**src/rtl/sprite_pkg.sv**
```systemverilog
// rtl/sprite_pkg.sv - shared constants and zone lookup tables for the sprite scaler
package sprite_pkg;

  localparam int NUM_ZONES_DEF = 10;
  localparam int ZONE_W        = 4;
  localparam int SIZE_W        = 7;

  // Side length minus one for each pre-scaled bitmap, nearest zone first.
  function automatic logic [SIZE_W-1:0] SPRITE_SIZE(input logic [ZONE_W-1:0] zone);
    logic [SIZE_W-1:0] s;
    case (zone)
      4'd0:    s = 7'd69;
      4'd1:    s = 7'd53;
      4'd2:    s = 7'd43;
      4'd3:    s = 7'd36;
      4'd4:    s = 7'd31;
      4'd5:    s = 7'd27;
      4'd6:    s = 7'd24;
      4'd7:    s = 7'd22;
      4'd8:    s = 7'd20;
      default: s = 7'd18;
    endcase
    return s;
  endfunction

  // Start word of a zone's bitmap: bitmaps are packed back to back in one ROM.
  function automatic int ROM_BASE(input logic [ZONE_W-1:0] zone);
    int base;
    int side;
    base = 0;
    for (int i = 0; i < NUM_ZONES_DEF; i++) begin
      if (i < int'(zone)) begin
        side = int'(SPRITE_SIZE(ZONE_W'(i))) + 1;
        base = base + side * side;
      end
    end
    return base;
  endfunction

endpackage

```
**src/rtl/sprite_zone_decode.sv**
```systemverilog
// rtl/sprite_zone_decode.sv - combinational depth to zone/size/base decode
module sprite_zone_decode
  import sprite_pkg::*;
#(
  parameter int NUM_ZONES  = NUM_ZONES_DEF,
  parameter int ZONE_DEPTH = 100,
  parameter int ADDR_W     = 14
) (
  input  logic [15:0]       z_loc,
  output logic [ZONE_W-1:0] zone,
  output logic [SIZE_W-1:0] size,
  output logic [ADDR_W-1:0] base
);

  // Comparator chain: the last threshold crossed selects the zone, saturating at the far zone.
  always_comb begin
    zone = '0;
    for (int i = 1; i < NUM_ZONES; i++) begin
      if ({16'd0, z_loc} >= 32'(i * ZONE_DEPTH)) begin
        zone = ZONE_W'(i);
      end
    end
    size = SPRITE_SIZE(zone);
    base = ADDR_W'(ROM_BASE(zone));
  end

endmodule

```
**src/rtl/sprite_depth_scaler.sv**
```systemverilog
// rtl/sprite_depth_scaler.sv - depth-scaled sprite renderer with ROM address pipeline
module sprite_depth_scaler
  import sprite_pkg::*;
#(
  parameter int                 NUM_ZONES   = NUM_ZONES_DEF,
  parameter int                 ZONE_DEPTH  = 100,
  parameter int                 ADDR_W      = 14,
  parameter int                 COLOR_W     = 24,
  parameter int                 ROM_LATENCY = 1,
  parameter logic [COLOR_W-1:0] TRANSP_KEY  = '0
) (
  input  logic               clk,
  input  logic               rst_n,
  input  logic               frame_start,
  input  logic [15:0]        x_loc,
  input  logic [15:0]        y_loc,
  input  logic [15:0]        z_loc,
  input  logic               mirror_x,
  input  logic [15:0]        pixel_x,
  input  logic [15:0]        pixel_y,
  output logic [ADDR_W-1:0]  rom_addr,
  input  logic [COLOR_W-1:0] rom_data,
  output logic [COLOR_W-1:0] color,
  output logic               opaque,
  output logic [3:0]         zone
);

  logic [ZONE_W-1:0]  dec_zone;
  logic [SIZE_W-1:0]  dec_size;
  logic [ADDR_W-1:0]  dec_base;

  logic [15:0]        x_lat_q, x_lat_d;
  logic [15:0]        y_lat_q, y_lat_d;
  logic               mirror_q, mirror_d;
  logic [ZONE_W-1:0]  zone_q, zone_d;
  logic [SIZE_W-1:0]  size_q, size_d;
  logic [ADDR_W-1:0]  base_q, base_d;
  logic               armed_q, armed_d;

  logic [15:0]        r_pixel_y_q, r_pixel_y_d;
  logic [ADDR_W-1:0]  row_base_q, row_base_d;
  logic [ADDR_W-1:0]  rom_addr_q, rom_addr_d;
  logic [ROM_LATENCY:0] hit_sr_q, hit_sr_d;
  logic               opaque_q, opaque_d;
  logic [COLOR_W-1:0] color_q, color_d;

  logic [16:0]        x_end, y_end;
  logic               hit;
  logic [15:0]        dx;
  logic [ADDR_W-1:0]  col;
  logic [ADDR_W-1:0]  row_next;

  sprite_zone_decode #(
    .NUM_ZONES  (NUM_ZONES),
    .ZONE_DEPTH (ZONE_DEPTH),
    .ADDR_W     (ADDR_W)
  ) u_zone_decode (
    .z_loc (z_loc),
    .zone  (dec_zone),
    .size  (dec_size),
    .base  (dec_base)
  );

  // Frame latch: sprite placement is frozen for the whole frame once frame_start is seen.
  always_comb begin
    x_lat_d  = x_lat_q;
    y_lat_d  = y_lat_q;
    mirror_d = mirror_q;
    zone_d   = zone_q;
    size_d   = size_q;
    base_d   = base_q;
    armed_d  = armed_q;
    if (frame_start) begin
      x_lat_d  = x_loc;
      y_lat_d  = y_loc;
      mirror_d = mirror_x;
      zone_d   = dec_zone;
      size_d   = dec_size;
      base_d   = dec_base;
      armed_d  = 1'b1;
    end
  end

  // Hit test, row tracking, address generation and output stage using this frame's latched values.
  always_comb begin
    x_end = {1'b0, x_lat_q} + {10'd0, size_q};
    y_end = {1'b0, y_lat_q} + {10'd0, size_q};
    hit   = armed_q &&
            (pixel_x >= x_lat_q) && ({1'b0, pixel_x} <= x_end) &&
            (pixel_y >= y_lat_q) && ({1'b0, pixel_y} <= y_end);

    dx  = pixel_x - x_lat_q;
    col = mirror_q ? (ADDR_W'(size_q) - ADDR_W'(dx)) : ADDR_W'(dx);

    if (pixel_y == y_lat_q) begin
      row_next = base_q;
    end else if (pixel_y != r_pixel_y_q) begin
      row_next = row_base_q + ADDR_W'(size_q) + ADDR_W'(1);
    end else begin
      row_next = row_base_q;
    end

    r_pixel_y_d = pixel_y;
    row_base_d  = row_next;
    rom_addr_d  = hit ? (row_next + col) : rom_addr_q;
    hit_sr_d    = {hit_sr_q[ROM_LATENCY-1:0], hit};

    opaque_d = armed_q && hit_sr_q[ROM_LATENCY] && (rom_data != TRANSP_KEY);
    color_d  = opaque_d ? rom_data : '0;
  end

  // State registers; reset clears everything and disarms until the next frame_start.
  always_ff @(posedge clk or negedge rst_n) begin
    if (!rst_n) begin
      x_lat_q     <= '0;
      y_lat_q     <= '0;
      mirror_q    <= 1'b0;
      zone_q      <= '0;
      size_q      <= '0;
      base_q      <= '0;
      armed_q     <= 1'b0;
      r_pixel_y_q <= '0;
      row_base_q  <= '0;
      rom_addr_q  <= '0;
      hit_sr_q    <= '0;
      opaque_q    <= 1'b0;
      color_q     <= '0;
    end else begin
      x_lat_q     <= x_lat_d;
      y_lat_q     <= y_lat_d;
      mirror_q    <= mirror_d;
      zone_q      <= zone_d;
      size_q      <= size_d;
      base_q      <= base_d;
      armed_q     <= armed_d;
      r_pixel_y_q <= r_pixel_y_d;
      row_base_q  <= row_base_d;
      rom_addr_q  <= rom_addr_d;
      hit_sr_q    <= hit_sr_d;
      opaque_q    <= opaque_d;
      color_q     <= color_d;
    end
  end

  assign rom_addr = rom_addr_q;
  assign color    = color_q;
  assign opaque   = opaque_q;
  assign zone     = 4'(zone_q);

endmodule

```
**config.mk**
```make
export PLATFORM = asap7
export DESIGN_NAME = sprite_depth_scaler
export DESIGN_NICKNAME = d
export VERILOG_FILES = /design/src/rtl/sprite_pkg.sv /design/src/rtl/sprite_zone_decode.sv /design/src/rtl/sprite_depth_scaler.sv
export SDC_FILE = /design/constraint.sdc
export NUM_CORES = 1
export LEC_CHECK = 0
export BUFFER_PORTS_ARGS = -buffer_cell BUFx2_ASAP7_75t_R
export CAP_MARGIN = 20
export CORE_UTILIZATION = 62
export CORNER = WC
export CTS_BUF_LIST = BUFx8_ASAP7_75t_R
export DETAILED_ROUTE_END_ITERATION = 16
export PLACE_DENSITY = 0.95
export SLEW_MARGIN = 20
export SYNTH_ARGS = -nofsm -noshare
export SYNTH_HDL_FRONTEND = slang
export SYNTH_HIERARCHICAL = 1
export SYNTH_MINIMUM_KEEP_SIZE = 0
export SYNTH_SLANG_ARGS = --single-unit
```
**constraint.sdc**
```tcl
# times in ps, capacitances in fF
create_clock -name clk -period 2510 [get_ports clk]
set_clock_uncertainty 15 [all_clocks]
set_input_delay 251 -clock clk [delete_from_list [all_inputs] [get_ports clk]]
set_output_delay 251 -clock clk [all_outputs]
set_load 2 [all_outputs]
```
Word level (Yosys, flattened, before mapping)
Memory sizes are Yosys's and may differ from the RTL's. A register that Yosys moved wholly into a read port is not among the register bits.
Index checks and enable logic that the tools add are counted.
Operators by class
  add/subtract/negate cells: 16
  $lt $le $gt $ge: 23
  equal/unequal tests: 2
  multiplexer cells: 23
  reduce and logical (&&, ||, !) cells: 8
Operators with widths (number)
  $mux W14: 12
  $ge A16 B10 Y1 const B: 4
  $add A14 B11 Y14 const B: 4
  $ge A16 B9 Y1 const B: 3
  $add A16 B7 Y17: 2
  $le A16 B17 Y1: 2
  $ge A16 B16 Y1: 2
  $add A14 B10 Y14 const B: 2
  $add A14 B12 Y14 const B: 2
  $mux W24: 1
  $reduce_bool A24 Y1: 1
  $eq A16 B16 Y1: 1
  $ge A16 B7 Y1 const B: 1
  $ge A16 B8 Y1 const B: 1
  $lt A3 B4 Y1 const A: 4
  $ne A16 B16 Y1: 1
  $add A13 B12 Y14 const B: 1
  $add A14 B1 Y14 const B: 1
  $add A14 B14 Y14: 1
  $add A14 B7 Y14: 1
  $sub A14 B14 Y14: 1
  $sub A7 B14 Y14: 1
  $mux W13: 1
  $mux W3: 4
  8 further kinds: 18
Storage, ports and cells
  bits in registers: 123
  memory bits (read-only): 112
  input port bits: 108
  output and inout port bits: 43
  word-level logic and storage cells: 85
  memories kept: 1
Memories
  (no name shown): words 16, width 7, rd ports 1, clocked after Yosys merged registers in 1, wr ports 0, line sprite_pkg.sv:11  | case (zone)

Depth between registers and ports, before layout
Gate-level depths: netlist of the first run.
  word-level depth: 30
  depth in mapped cells: 27
  mapped depth without buffers: 24

Modules after synthesis
Netlist of the first run, hierarchy kept.
By module, submodules not included
  sprite_depth_scaler: times used 1, cells each 1156, area an instance 156.954 sq um, sequential area each 49.280 sq um
  sprite_zone_decode: times used 1, cells each 95, area an instance 9.331 sq um, sequential area each 0.000 sq um

Worst setup path before layout of the first run
OpenSTA, ideal clock, no wires.
  path type: in2reg
  start: input port pixel_y[7]
  end: register rom_addr_q[12] (netlist: rom_addr[12])
  setup time: 10.6 ps
  data arrival time: 1334.8 ps
  data required time: 2484.4 ps
  setup slack: 1149.7 ps
  cell stages on the path: 27
  path buffers: 5
  cells stage by stage: BUFx2 -> XOR2x2 -> OA211x2 -> OA211x2 -> AND5x1 -> BUFx2 -> BUFx2 -> NAND2x1 -> OA21x2 -> BUFx2 -> OA211x2 -> AO21x1 -> MAJx2 -> FAx1 -> INVx1 -> FAx1 -> INVx1 -> FAx1 -> INVx1 -> OR2x2 -> AO221x1 -> AND3x1 -> OAI21x1 -> AOI221x1 -> OR5x1 -> OA211x2 -> BUFx6f
On the way
  longest elaborated chain between the ends: 4
  elaborated cells on any way between the ends: 9
  those cells by class: add/sub (1); order compare (2); eq/ne (2); mux (2); reduce/logical (2)
RTL lines
  start: declaration: line sprite_depth_scaler.sv:20  | input logic [15:0] pixel_y,
  $ne A16 B16 Y1: line sprite_depth_scaler.sv:97  | end else if (pixel_y != r_pixel_y_q) begin
  $mux W14: line sprite_depth_scaler.sv:97
  $mux W14 (*): line sprite_depth_scaler.sv:95  | if (pixel_y == y_lat_q) begin
  via row_base_d[0]: line sprite_depth_scaler.sv:41  | logic [ADDR_W-1:0] row_base_q, row_base_d;
  $add A14 B14 Y14 (*): line sprite_depth_scaler.sv:105  | rom_addr_d = hit ? (row_next + col) : rom_addr_q;
  end signal: assignment: line sprite_depth_scaler.sv:138  | rom_addr_q <= rom_addr_d;
  end: declaration: line sprite_depth_scaler.sv:42  | logic [ADDR_W-1:0] rom_addr_q, rom_addr_d;
Mark *: on every way through the listed nets, which the timed path passes. The rest lies on a longest branch.
A chain may end at the register's enable or synchronous reset.

Worst setup path in the final report of the first run
  start: input port pixel_y[12]
  end: register rom_addr_q[12] (netlist: rom_addr[12])
On the way
  longest elaborated chain between the ends: 4
  elaborated cells on any way between the ends: 9
  those cells by class: add/sub (1); order compare (2); eq/ne (2); mux (2); reduce/logical (2)
RTL lines (line)
  $ne A16 B16 Y1: sprite_depth_scaler.sv:97
  $mux W14: sprite_depth_scaler.sv:97
  $mux W14: sprite_depth_scaler.sv:95
  $add A14 B14 Y14: sprite_depth_scaler.sv:105
Parallel ways exist; a longest one is shown, timed or not.

==> impl_metrics.prom, run 1 <==
# TYPE chip_impl_metric gauge
chip_impl_metric{name="postSynthCellCount",unit=""} 1251
chip_impl_metric{name="max-slew-margin-rel",unit=""} 0.240
chip_impl_metric{name="maxClockFrequency",unit="MHz"} 770
chip_impl_info{name="setup.worst_path.start_class",value="primary input"} 1
chip_impl_metric{name="synth.avg_cell_area",unit="um^2"} 0.133
chip_impl_metric{name="clkTransAtPathRegs",unit="ps"} 24
chip_impl_info{name="yosys-top-cells-count",value="130 x AO21x1, 130 x DFFASRHQNx1, 118 x INVx1, 86 x AND2x2, 81 x NOR2x1"} 1
chip_impl_metric{name="totalNegativeSetupSlack",unit="ps"} 0
chip_impl_metric{name="number_of_endpoints_failing_setup_at_the_final_stage",unit=""} 0
chip_impl_metric{name="die_outline_area",unit="um^2"} 338
chip_impl_metric{name="rows",unit=""} 60
chip_impl_info{name="ys.flop_type",value="DFFASRHQNx1"} 1
chip_impl_metric{name="detail_route.drc_violations",unit=""} 0
chip_impl_metric{name="grt_pass1_vias",unit=""} 11153
chip_impl_metric{name="core_area",unit="um^2"} 264
chip_impl_metric{name="ys_warn_count",unit=""} 33
chip_impl_metric{name="total_area_of_sequential_cells",unit="um^2"} 49.3
chip_impl_info{name="r2r_start",value="y_lat_q[7]"} 1
chip_impl_metric{name="number_of_port_buffers",unit=""} 148
chip_impl_metric{name="dr.pass1.iters",unit=""} 6
chip_impl_metric{name="wirelength",unit="um"} 3300
chip_impl_metric{name="synth.lib_cells_used.distinct",unit=""} 53
chip_impl_metric{name="post-place-ws",unit="ps"} 1127
chip_impl_info{name="rsz_0062_raised_after_global_routing",value="false"} 1
chip_impl_metric{name="post-route-worst-setup-slack",unit="ps"} 1211
chip_impl_info{name="criticalPathCategory",value="primary input to register"} 1
chip_impl_metric{name="die_w",unit="um"} 18.4
chip_impl_metric{name="postCtsSetupRepairBufs",unit=""} 0
chip_impl_metric{name="top_level_ports",unit=""} 151
chip_impl_metric{name="period_share",unit=""} 0.518
chip_impl_metric{name="nFillCells",unit=""} 1178
chip_impl_metric{name="maxCapViolCount",unit=""} 0
chip_impl_metric{name="wirelength_m2",unit="um"} 1120
chip_impl_metric{name="initialDrtViolationCount",unit=""} 420
chip_impl_metric{name="die_height",unit="um"} 18.4
chip_impl_metric{name="vias",unit=""} 12093
chip_impl_metric{name="place.detailed.hpwl",unit="um"} 2520
chip_impl_metric{name="r2r_slack",unit="ps"} 1300
chip_impl_metric{name="cts.sink_count",unit=""} 130
chip_impl_metric{name="grt_start_max_net_pins",unit=""} 83
chip_impl_metric{name="wl_m4",unit="um"} 384
chip_impl_metric{name="track_usage",unit=""} 0.117
chip_impl_info{name="root_buffer_master",value="BUFx8"} 1
chip_impl_info{name="critPathCaptureType",value="register"} 1
chip_impl_info{name="synth_area_leader_cell",value="DFFASRHQNx1"} 1
chip_impl_metric{name="layout.cells.non_filler",unit=""} 1600
chip_impl_info{name="netlist_top_cells_area",value="DFFASRHQNx1 30%, AO21x1 6.8%, XNOR2x2 6.7%, XOR2x2 5.7%, AND2x2 4.5%"} 1
chip_impl_metric{name="diodes",unit=""} 0
chip_impl_metric{name="max_slew.worst_pin.slew",unit="ps"} 243
chip_impl_metric{name="post_cts_resized",unit=""} 0
chip_impl_metric{name="initial_core_util",unit=""} 0.629
chip_impl_metric{name="insertion_delay",unit="ps"} 93
chip_impl_metric{name="worst_ep_required_time",unit="ps"} 2573
chip_impl_metric{name="dr_wl_m3",unit="um"} 1690
chip_impl_metric{name="final_layout_size_suffix_gt1_frac",unit=""} 0.420
chip_impl_metric{name="yosys_register_bits",unit=""} 130
chip_impl_metric{name="final_max_slew_viol_count",unit=""} 0
chip_impl_metric{name="hold_violations",unit=""} 0
chip_impl_metric{name="synth.top_cell.area_share",unit=""} 0.296
chip_impl_metric{name="numPlacedInstances",unit=""} 1566
chip_impl_metric{name="numCtsBuffers",unit=""} 17
chip_impl_metric{name="synthToLayoutAreaGrowth",unit="%"} 11.5
chip_impl_info{name="holdCritPathClass",value="register to register"} 1
chip_impl_metric{name="worstRegToRegCells",unit=""} 23
chip_impl_metric{name="globalRoutem3Util",unit=""} 0.244
chip_impl_metric{name="vias_per_cell",unit=""} 7.56
chip_impl_info{name="crit_end",value="rom_addr[12]"} 1
chip_impl_metric{name="ys_async_sr_fraction",unit=""} 1.00
chip_impl_metric{name="grt_overflow_total",unit=""} 0
chip_impl_metric{name="gpl.final_weighted_congestion",unit=""} 0.578
chip_impl_info{name="tritoncts",value="built"} 1
chip_impl_metric{name="first_pass_grt_wire_length",unit="um"} 5340
chip_impl_metric{name="multiInputGateArea",unit="um^2"} 105
chip_impl_metric{name="routedWlPerCell",unit="um"} 2.06
chip_impl_info{name="outcome",value="finished, final reports clean"} 1
chip_impl_metric{name="leakage",unit="nW"} 1850
chip_impl_metric{name="cts_hold_buffers",unit=""} 0
chip_impl_metric{name="detail-route-antenna-nets",unit=""} 0
chip_impl_metric{name="final_net_count",unit=""} 1589
chip_impl_metric{name="ys_seq_area_frac",unit=""} 0.296
chip_impl_metric{name="m2_usage",unit=""} 0.270
chip_impl_metric{name="grt_m4_use",unit=""} 0.0236
chip_impl_info{name="regToRegEndpoint",value="rom_addr[12]"} 1
chip_impl_metric{name="crit_fanout",unit=""} 11
chip_impl_metric{name="post_synth_instance_area",unit="um^2"} 166
chip_impl_metric{name="timing.critical_path.arrival",unit="ps"} 1362
chip_impl_metric{name="timing.final.crit_period",unit="ps"} 1299
chip_impl_info{name="setup.worst_path.start",value="pixel_y[12]"} 1
chip_impl_metric{name="clockBufferDepth",unit=""} 2
chip_impl_metric{name="worst_ir_drop_vdd",unit="mV"} 0.962
chip_impl_info{name="grt-busiest-layer",value="M2"} 1
chip_impl_metric{name="htree_num_levels",unit=""} 4
chip_impl_metric{name="power.density",unit="mW/mm^2"} 1200
## cells by family (layout without fill, tap and decap cells)
| group | after synthesis | in the layout | share of synthesized area |
|---|---|---|---|
| buffers and inverters | 208 | 308 | 0.0741 |
| AO/OA/AOI/OAI | 321 | 321 | 0.223 |
| flip-flops | 130 | 130 | 0.296 |
| AND/OR/NAND/NOR | 393 | 393 | 0.219 |
| other | 1 | 130 | 0.000263 |
| XOR/XNOR | 135 | 135 | 0.131 |
| adder cells (fa/ha/maj) | 63 | 63 | 0.0559 |
## sequential cells by signal (all words and copies together) (netlist names), 7 cells and up
name         count
rom_addr        14
size_q           7
color           24
r_pixel_y_q     16
y_lat_q         16
base_q          14
row_base_q      14
x_lat_q         16
## power by group
group	total [W]	internal, W	switching, W
Sequential	0.0000534	0.0000460	0.00000719
Clock	0.0000429	0.0000214	0.0000214
Combinational	0.000126	0.0000681	0.0000568
## cell type report
| class | count | share of cell area |
|---|---|---|
| Inverter | 120 | 0.0292 |
| Tie cell | 130 | 0.0307 |
| Sequential cell | 130 | 0.266 |
| Multi-Input combinational cell | 912 | 0.564 |
| Tap cell | 120 | 0.0189 |
| Clock buffer | 18 | 0.0170 |
| Clock inverter | 14 | 0.00920 |
| Timing Repair Buffer | 156 | 0.0647 |
## layer usage
| layer | vias to the layer above | share of wire |
|---|---|---|
| M4 | 97 | 0.12 |
| M6 | 0 | 0 |
| M2 | 6553 | 0.34 |
| M3 | 892 | 0.51 |
| M5 | 0 | 0.034 |
| M7 | - | 0 |
| M1 | 4551 | - |
## placed cells by master, fill, tap and decap left out, drive strengths merged, types with 17 or more instances in the layout
master	count
OA211	35
OR3	38
OR4	21
OA21	43
DFFASRHQN	130
AO21	136
AND4	17
OR2	48
AND2	87
XNOR2	75
TIEHI	130
INV	132
NAND2	42
MAJ	49
XOR2	60
BUF	174
AND3	28
NOR2	81
## through the flow
step / utilization / power, W / hold WS [ps] / instance area, um^2
final: 0.702 / 0.000223 / 52.2 / 185
after global routing: 0.702 / 0.000230 / 53.8 / 185
after CTS: 0.699 / 0.000222 / 52.1 / 185
after detailed placement: 0.681 / 0.000179 / 56.0 / 180
after global placement: 0.681 / 0.000177 / 53.2 / 180
after floorplan: - / 0.000166 / 52.2 / 172
## worst min path at each step
stage                     start           to  slack [ps]  cells after the start
floorplan           hit_sr_q[0]  hit_sr_q[1]          52                      1
global placement    hit_sr_q[0]  hit_sr_q[1]          53                      1
detailed placement  hit_sr_q[0]  hit_sr_q[1]          56                      1
CTS                 hit_sr_q[0]  hit_sr_q[1]          52                      1
global route        hit_sr_q[0]  hit_sr_q[1]          54                      1
finish              hit_sr_q[0]  hit_sr_q[1]          52                      1
## worst max-delay path: stages
cell and delay [ps]:
BUFx2 44, XOR2x2 60, AND4x1 42, AND5x1 85, AND3x1 56, INVx1 32, AND2x2 41, XNOR2x2 40
OA21x2 45, OA211x2 58, AO21x1 37, MAJx2 45, FAx1 30, INVx1 28, FAx1 34, INVx1 32
FAx1 49, INVx1 29, AND2x2 36, AO221x1 57, AND3x1 34, OAI21x1 28, AOI221x1 35, OR5x1 71
OA211x2 58
(Power assumes the default switching activity.)
==> run 2, diff against run 1 <==
CORE_UTILIZATION = 55   (was 62)
PLACE_DENSITY = 0.91   (was 0.95)
clock period = 1100 ps   (was 2510 ps; I/O delays follow)
==> impl_metrics.prom, run 2 (synthesized netlist as in run 1, its figures left out) <==
# TYPE chip_impl_metric gauge
chip_impl_metric{name="period_share",unit=""} 0.976
chip_impl_metric{name="die_w",unit="um"} 19.4
chip_impl_info{name="root_buffer_master",value="BUFx8"} 1
chip_impl_metric{name="die_height",unit="um"} 19.4
chip_impl_metric{name="initial_core_util",unit=""} 0.555
chip_impl_metric{name="wirelength",unit="um"} 3450
chip_impl_metric{name="finalCoreUtilization",unit=""} 0.635
chip_impl_info{name="criticalPathCategory",value="register to register"} 1
chip_impl_metric{name="crit_fanout",unit=""} 3
chip_impl_metric{name="rows",unit=""} 64
chip_impl_info{name="setup.worst_path.start_class",value="register"} 1
chip_impl_metric{name="max_slew.worst_pin.slew",unit="ps"} 241
chip_impl_metric{name="timing.critical_path.arrival",unit="ps"} 1141
chip_impl_info{name="tritoncts",value="built"} 1
chip_impl_metric{name="final.hold.worst_slack",unit="ps"} 10.4
chip_impl_metric{name="numCtsBuffers",unit=""} 17
chip_impl_metric{name="max-slew-margin-rel",unit=""} 0.247
chip_impl_metric{name="routedWlPerCell",unit="um"} 2.07
chip_impl_metric{name="synthToLayoutAreaGrowth",unit="%"} 14.5
chip_impl_info{name="critPathCaptureType",value="register"} 1
chip_impl_metric{name="dr.pass1.iters",unit=""} 4
chip_impl_metric{name="top_level_ports",unit=""} 151
chip_impl_info{name="leading_cell_type_in_the_layout_fill_and_taps_excluded",value="BUFx2"} 1
chip_impl_metric{name="number_of_endpoints_failing_setup_at_the_final_stage",unit=""} 0
chip_impl_metric{name="wirelength_m2",unit="um"} 1140
chip_impl_metric{name="grt_pass1_vias",unit=""} 11514
chip_impl_metric{name="worst_ir_drop_vdd",unit="mV"} 2.07
chip_impl_metric{name="final_max_slew_viol_count",unit=""} 0
chip_impl_metric{name="maxCapViolCount",unit=""} 0
chip_impl_metric{name="die_outline_area",unit="um^2"} 376
chip_impl_metric{name="final_layout_size_suffix_gt1_frac",unit=""} 0.445
chip_impl_metric{name="clkTransAtPathRegs",unit="ps"} 28
chip_impl_metric{name="vias",unit=""} 12436
chip_impl_metric{name="cts_hold_buffers",unit=""} 0
chip_impl_metric{name="place.detailed.hpwl",unit="um"} 2710
chip_impl_metric{name="initialDrtViolationCount",unit=""} 454
chip_impl_metric{name="largest_register_ff_count",unit=""} 24
chip_impl_metric{name="first_pass_grt_wire_length",unit="um"} 5540
chip_impl_metric{name="postCtsSetupRepairBufs",unit=""} 0
chip_impl_metric{name="final_net_count",unit=""} 1644
chip_impl_metric{name="totalNegativeSetupSlack",unit="ps"} 0
chip_impl_metric{name="grt_start_max_net_pins",unit=""} 74
chip_impl_metric{name="leakage",unit="nW"} 1910
chip_impl_metric{name="final_design_area_no_fill",unit="um^2"} 190
chip_impl_metric{name="clockBufferDepth",unit=""} 2
chip_impl_metric{name="cts.sink_count",unit=""} 130
chip_impl_metric{name="dr_wl_m3",unit="um"} 1790
chip_impl_info{name="mostFrequentLayoutCells",value="205 x BUFx2, 130 x AO21x1, 130 x DFFASRHQNx1, 130 x TIEHIx1, 117 x INVx1"} 1
chip_impl_metric{name="timing.final.crit_period",unit="ps"} 1073
chip_impl_metric{name="gpl.final_weighted_congestion",unit=""} 0.589
chip_impl_metric{name="detail_route.drc_violations",unit=""} 0
chip_impl_metric{name="nFillCells",unit=""} 1387
chip_impl_metric{name="worst_ep_required_time",unit="ps"} 1168
chip_impl_metric{name="insertion_delay",unit="ps"} 94
chip_impl_metric{name="number_of_port_buffers",unit=""} 148
chip_impl_metric{name="core_area",unit="um^2"} 300
chip_impl_metric{name="detailed_place.area",unit="um^2"} 185
chip_impl_info{name="outcome",value="finished, final reports clean"} 1
chip_impl_metric{name="power.density",unit="mW/mm^2"} 2730
chip_impl_metric{name="maxClockFrequency",unit="MHz"} 932
chip_impl_info{name="rsz_0062_raised_after_global_routing",value="true"} 1
chip_impl_metric{name="wl_m4",unit="um"} 401
chip_impl_info{name="holdCritPathClass",value="primary input to register"} 1
chip_impl_metric{name="vias_per_cell",unit=""} 7.48
chip_impl_metric{name="diodes",unit=""} 0
chip_impl_metric{name="multiInputGateArea",unit="um^2"} 105
chip_impl_metric{name="hold_violations",unit=""} 0
chip_impl_metric{name="grt_overflow_total",unit=""} 0
chip_impl_metric{name="htree_num_levels",unit=""} 4
chip_impl_metric{name="track_usage",unit=""} 0.111
chip_impl_metric{name="total_area_of_sequential_cells",unit="um^2"} 49.3
chip_impl_metric{name="detail-route-antenna-nets",unit=""} 0
run 2: cell type report:
cell class | count | area share
Tap cell | 128 | 0.0196
Multi-Input combinational cell | 912 | 0.552
Sequential cell | 130 | 0.259
Tie cell | 130 | 0.0299
Inverter | 120 | 0.0285
Clock buffer | 19 | 0.0175
Clock inverter | 13 | 0.0120
Timing Repair Buffer | 211 | 0.0819
run 2: critical path, cell delays in order (launching register included):
cell         delay (ps)
DFFASRHQNx1          91
XOR2x2               58
AND4x1               50
AND5x2               54
AND3x2               49
INVx2                16
AND2x2               31
XNOR2x2              39
OA21x2               38
OA211x2              53
AO21x1               34
MAJx2                42
FAx1                 30
INVx1                26
FAx1                 33
INVx1                31
FAx1                 42
INVx1                26
OR2x2                38
AO221x1              51
AND3x1               33
OAI21x1              28
AOI221x1             35
OR5x1                62
OA211x2              55
run 2: per-layer routing:
metal,part of all wire,GRT usage,vias up
M1,-,-,4664
M2,0.33,0.243,6776
M3,0.52,0.237,891
M4,0.12,0.0270,99
M5,0.033,0.0315,4
M6,0,0,2
M7,0.00058,0.000891,-
run 2: where the power goes:
group | switching (W) | internal (W) | leakage (nW)
combinational | 0.000135 | 0.000162 | 1530
clock | 0.0000515 | 0.0000523 | 87.6
sequential | 0.0000132 | 0.000105 | 297
run 2: timing repair:
action                                 CTS  global route
setup endpoints to repair                0             1
gates resized for setup                  0             1
endpoints found under the hold margin    0             0
run 2: final timing paths:
kind | from | to | slack, ps | cells past startpoint
min reg2reg | hit_sr_q[0] | hit_sr_q[1] | 54 | 1
max reg2reg | r_pixel_y_q[2] | rom_addr[12] | 27 | 24
max in group asynchronous | rst_n | r_pixel_y_q[4] | 809 | 2
max | r_pixel_y_q[2] | rom_addr[12] | 27 | 24
min in group asynchronous | rst_n | x_lat_q[14] | 32 | 1
min | pixel_y[9] | r_pixel_y_q[9] | 10 | 1
run 2: stage by stage:
stage	cells	power (W)	worst slack (ps)
floorplan	1380	0.000378	-52.7
global placement	1631	0.000411	-17.6
detailed placement	1631	0.000417	-24.5
CTS	1663	0.000520	11.3
global route	1663	0.000539	-4.31
finish	1663	0.000520	26.8
==> run 3, diff against run 2 <==
PLACE_DENSITY = 0.92   (was 0.91)
RECOVER_POWER = 25   (was default)
SYNTH_HIERARCHICAL = default   (was 1)
SYNTH_MINIMUM_KEEP_SIZE = default   (was 0)
==> impl_metrics.prom, run 3 <==
# TYPE chip_impl_metric gauge
chip_impl_info{name="outcome",value="finished, final reports clean"} 1
chip_impl_metric{name="timing.critical_path.arrival",unit="ps"} 1111
chip_impl_metric{name="period_share",unit=""} 0.970
chip_impl_metric{name="detail-route-antenna-nets",unit=""} 0
chip_impl_metric{name="post_cts_resized",unit=""} 0
chip_impl_metric{name="share_clk_of_total_power",unit=""} 0.185
chip_impl_metric{name="diodes",unit=""} 0
chip_impl_metric{name="gpl.final_weighted_congestion",unit=""} 0.589
chip_impl_metric{name="worst_ir_drop_vdd",unit="mV"} 1.80
chip_impl_metric{name="post_synth_instance_area",unit="um^2"} 155
chip_impl_metric{name="totalNegativeSetupSlack",unit="ps"} 0
chip_impl_metric{name="synthToLayoutAreaGrowth",unit="%"} 15.3
chip_impl_metric{name="insertion_delay",unit="ps"} 92
chip_impl_info{name="mostFrequentLayoutCells",value="187 x BUFx2, 130 x INVx1, 130 x DFFASRHQNx1, 130 x TIEHIx1, 113 x AO21x1"} 1
chip_impl_metric{name="final_layout_size_suffix_gt1_frac",unit=""} 0.423
chip_impl_metric{name="post-place-ws",unit="ps"} -16.4
chip_impl_info{name="yosys-top-cells-count",value="130 x DFFASRHQNx1, 130 x INVx1, 113 x AO21x1, 98 x AND2x2, 66 x XNOR2x2"} 1
chip_impl_metric{name="maxCapViolCount",unit=""} 0
chip_impl_metric{name="worst_ep_required_time",unit="ps"} 1144
chip_impl_metric{name="power.density",unit="mW/mm^2"} 2890
chip_impl_info{name="setup.worst_path.start_class",value="register"} 1
chip_impl_metric{name="ys_async_sr_fraction",unit=""} 1.00
chip_impl_metric{name="grt_overflow_total",unit=""} 0
chip_impl_metric{name="timing.final.crit_period",unit="ps"} 1067
chip_impl_metric{name="initialDrtViolationCount",unit=""} 260
chip_impl_metric{name="share_seq_of_total_power",unit=""} 0.244
chip_impl_metric{name="finalPower",unit="W"} 0.000515
chip_impl_info{name="ys.flop_type",value="DFFASRHQNx1"} 1
chip_impl_metric{name="wirelength",unit="um"} 3230
chip_impl_metric{name="clkTransAtPathRegs",unit="ps"} 26
chip_impl_metric{name="largest_register_ff_count",unit=""} 24
chip_impl_metric{name="rows",unit=""} 61
chip_impl_metric{name="track_usage",unit=""} 0.112
chip_impl_info{name="setup.worst_path.start",value="y_lat_q[0]"} 1
chip_impl_info{name="netlist_top_cells_area",value="DFFASRHQNx1 32%, XNOR2x2 6.8%, AO21x1 6.4%, AND2x2 5.5%, XOR2x2 5.3%"} 1
chip_impl_info{name="r2r_start",value="y_lat_q[0]"} 1
chip_impl_metric{name="routedWlPerCell",unit="um"} 2.06
chip_impl_metric{name="finalCoreUtilization",unit=""} 0.647
chip_impl_metric{name="grt_pass1_vias",unit=""} 10874
chip_impl_metric{name="die_height",unit="um"} 18.8
chip_impl_metric{name="die_outline_area",unit="um^2"} 352
chip_impl_info{name="leading_cell_type_in_the_layout_fill_and_taps_excluded",value="BUFx2"} 1
chip_impl_info{name="holdCritPathClass",value="primary input to register"} 1
chip_impl_metric{name="number_of_endpoints_failing_setup_at_the_final_stage",unit=""} 0
chip_impl_metric{name="dr_wl_m3",unit="um"} 1620
chip_impl_metric{name="max-slew-margin-rel",unit=""} 0.190
chip_impl_metric{name="first_pass_grt_wire_length",unit="um"} 5090
chip_impl_metric{name="wl_m4",unit="um"} 413
chip_impl_metric{name="synth.top_cell.area_share",unit=""} 0.319
chip_impl_metric{name="post-route-worst-setup-slack",unit="ps"} 33.2
chip_impl_metric{name="clockBufferDepth",unit=""} 2
chip_impl_info{name="root_buffer_master",value="BUFx8"} 1
chip_impl_metric{name="p_sw_frac",unit=""} 0.385
chip_impl_info{name="synth_area_leader_cell",value="DFFASRHQNx1"} 1
chip_impl_metric{name="cts.sink_count",unit=""} 130
chip_impl_metric{name="maxClockFrequency",unit="MHz"} 937
chip_impl_metric{name="detail_route.drc_violations",unit=""} 0
chip_impl_metric{name="synth.avg_cell_area",unit="um^2"} 0.134
chip_impl_metric{name="core_area",unit="um^2"} 276
chip_impl_metric{name="total_switching_power",unit="W"} 0.000198
chip_impl_metric{name="leakage",unit="nW"} 1730
chip_impl_metric{name="pwr-share-comb",unit=""} 0.571
chip_impl_metric{name="top_level_ports",unit=""} 151
chip_impl_metric{name="grt_start_max_net_pins",unit=""} 83
chip_impl_info{name="critPathCaptureType",value="register"} 1
chip_impl_metric{name="crit_fanout",unit=""} 8
chip_impl_metric{name="hold_violations",unit=""} 0
chip_impl_metric{name="htree_num_levels",unit=""} 4
chip_impl_metric{name="internal-power",unit="W"} 0.000315
chip_impl_info{name="criticalPathCategory",value="register to register"} 1
chip_impl_metric{name="yosys_register_bits",unit=""} 130
chip_impl_metric{name="initial_core_util",unit=""} 0.561
chip_impl_metric{name="numCtsBuffers",unit=""} 17
chip_impl_metric{name="dr.pass1.iters",unit=""} 4
chip_impl_metric{name="ys_warn_count",unit=""} 1
chip_impl_metric{name="final_net_count",unit=""} 1558
chip_impl_info{name="worst_hold_startpoint",value="pixel_y[8]"} 1
chip_impl_metric{name="place.detailed.hpwl",unit="um"} 2520
chip_impl_metric{name="number_of_port_buffers",unit=""} 148
chip_impl_metric{name="final_max_slew_viol_count",unit=""} 0
chip_impl_metric{name="synth.lib_cells_used.distinct",unit=""} 47
chip_impl_metric{name="vias",unit=""} 11630
chip_impl_metric{name="die_w",unit="um"} 18.8
chip_impl_metric{name="final.hold.worst_slack",unit="ps"} 17.0
chip_impl_metric{name="vias_per_cell",unit=""} 7.42
chip_impl_metric{name="max_slew.worst_pin.slew",unit="ps"} 259
chip_impl_metric{name="wirelength_m2",unit="um"} 1070
chip_impl_metric{name="postSynthCellCount",unit=""} 1154
chip_impl_info{name="tritoncts",value="built"} 1
chip_impl_metric{name="ys_seq_area_frac",unit=""} 0.319
## run 3: cell count changes after synthesis, moves of 8 or more
cell | previous run | this run
AND2x2 | 86 | 98
AO21x1 | 130 | 113
AOI21x1 | 13 | 30
BUFx2 | 70 | 53
BUFx3 | 14 | 3
INVx1 | 118 | 130
NOR2x1 | 81 | 49
OR2x2 | 47 | 38
XOR2x2 | 59 | 51
## run 3: timing repair
action / CTS / global route
setup endpoints to repair: 0 / 11
endpoints found under the hold margin: 0 / 6
hold buffers: 0 / 1
setup buffers: 0 / 5
## run 3: area by class of cell
cell class / instances / area (um^2)
clock inverters: 14 / 1.92
clock buffers: 17 / 2.97
flip-flops and latches: 130 / 49.3
well taps: 122 / 3.56
fillers: 1255 / 97.4
repair buffers: 191 / 14.0
tie cells: 130 / 5.69
inverters: 131 / 5.76
multi-input cells: 833 / 95.1
## run 3: final timing paths
path                             endpoint  slack [ps]  cells past startpoint
setup reg to reg             rom_addr[11]          33                     21
hold / removal             r_pixel_y_q[8]          17                      1
min in group asynchronous      y_lat_q[6]          21                      2
max in group asynchronous     rom_addr[3]         708                      4
setup / recovery             rom_addr[11]          33                     21
hold reg to reg               hit_sr_q[1]          53                      1
## run 3: metrics by stage
stage	instances	area [um^2]
after floorplan	1283	161
after global placement	1529	173
after detailed placement	1529	173
after CTS	1560	178
after global routing	1568	178
final	1568	178
## run 3: power by group through the flow
stage	combinational [W]	clock, W	sequential [W]
6_report	0.000294	0.0000952	0.000126
5_1_grt	0.000306	0.0000993	0.000127
4_1_cts	0.000291	0.0000955	0.000125
3_5_place_dp	0.000290	0	0.000127
3_3_place_gp	0.000284	0	0.000127
2_1_floorplan	0.000254	0	0.000123
## run 3: worst max-delay path, stage by stage, from the launching register on
cell and delay (ps):
DFFASRHQNx1 94, OR2x2 45, FAx1 38, INVx1 22, MAJx2 42, MAJx2 47
MAJx2 45, MAJx2 46, FAx1 59, INVx1 52, OR4x1 82, NAND2x1 29
AOI21x1 18, AO221x1 55, AO21x1 41, OR4x1 68, OA21x2 45, OA21x2 32
AO211x2 49, BUFx2 50, AND2x2 39, AOI21x1 18
## run 3: metal layers
metal / GRT usage / vias to the layer above / part of all wire
M1: - / 4352 / -
M2: 0.254 / 6301 / 0.33
M3: 0.233 / 878 / 0.50
M4: 0.0285 / 97 / 0.13
M5: 0.0311 / 2 / 0.036
M6: 0 / 0 / 0.00031
M7: 0 / - / 0
## run 3: logic make-up (layout without fill, tap and decap cells)
family,after synthesis,after routing,share of synthesized area
and+or+nand+nor,357,357,0.214
DFF,130,130,0.319
adders and majority gates,59,59,0.0576
other,1,130,0.000283
xor gates and xnor gates,118,118,0.122
AOI/OAI and AO/OA,299,299,0.219
buffers and inverters,190,353,0.0674
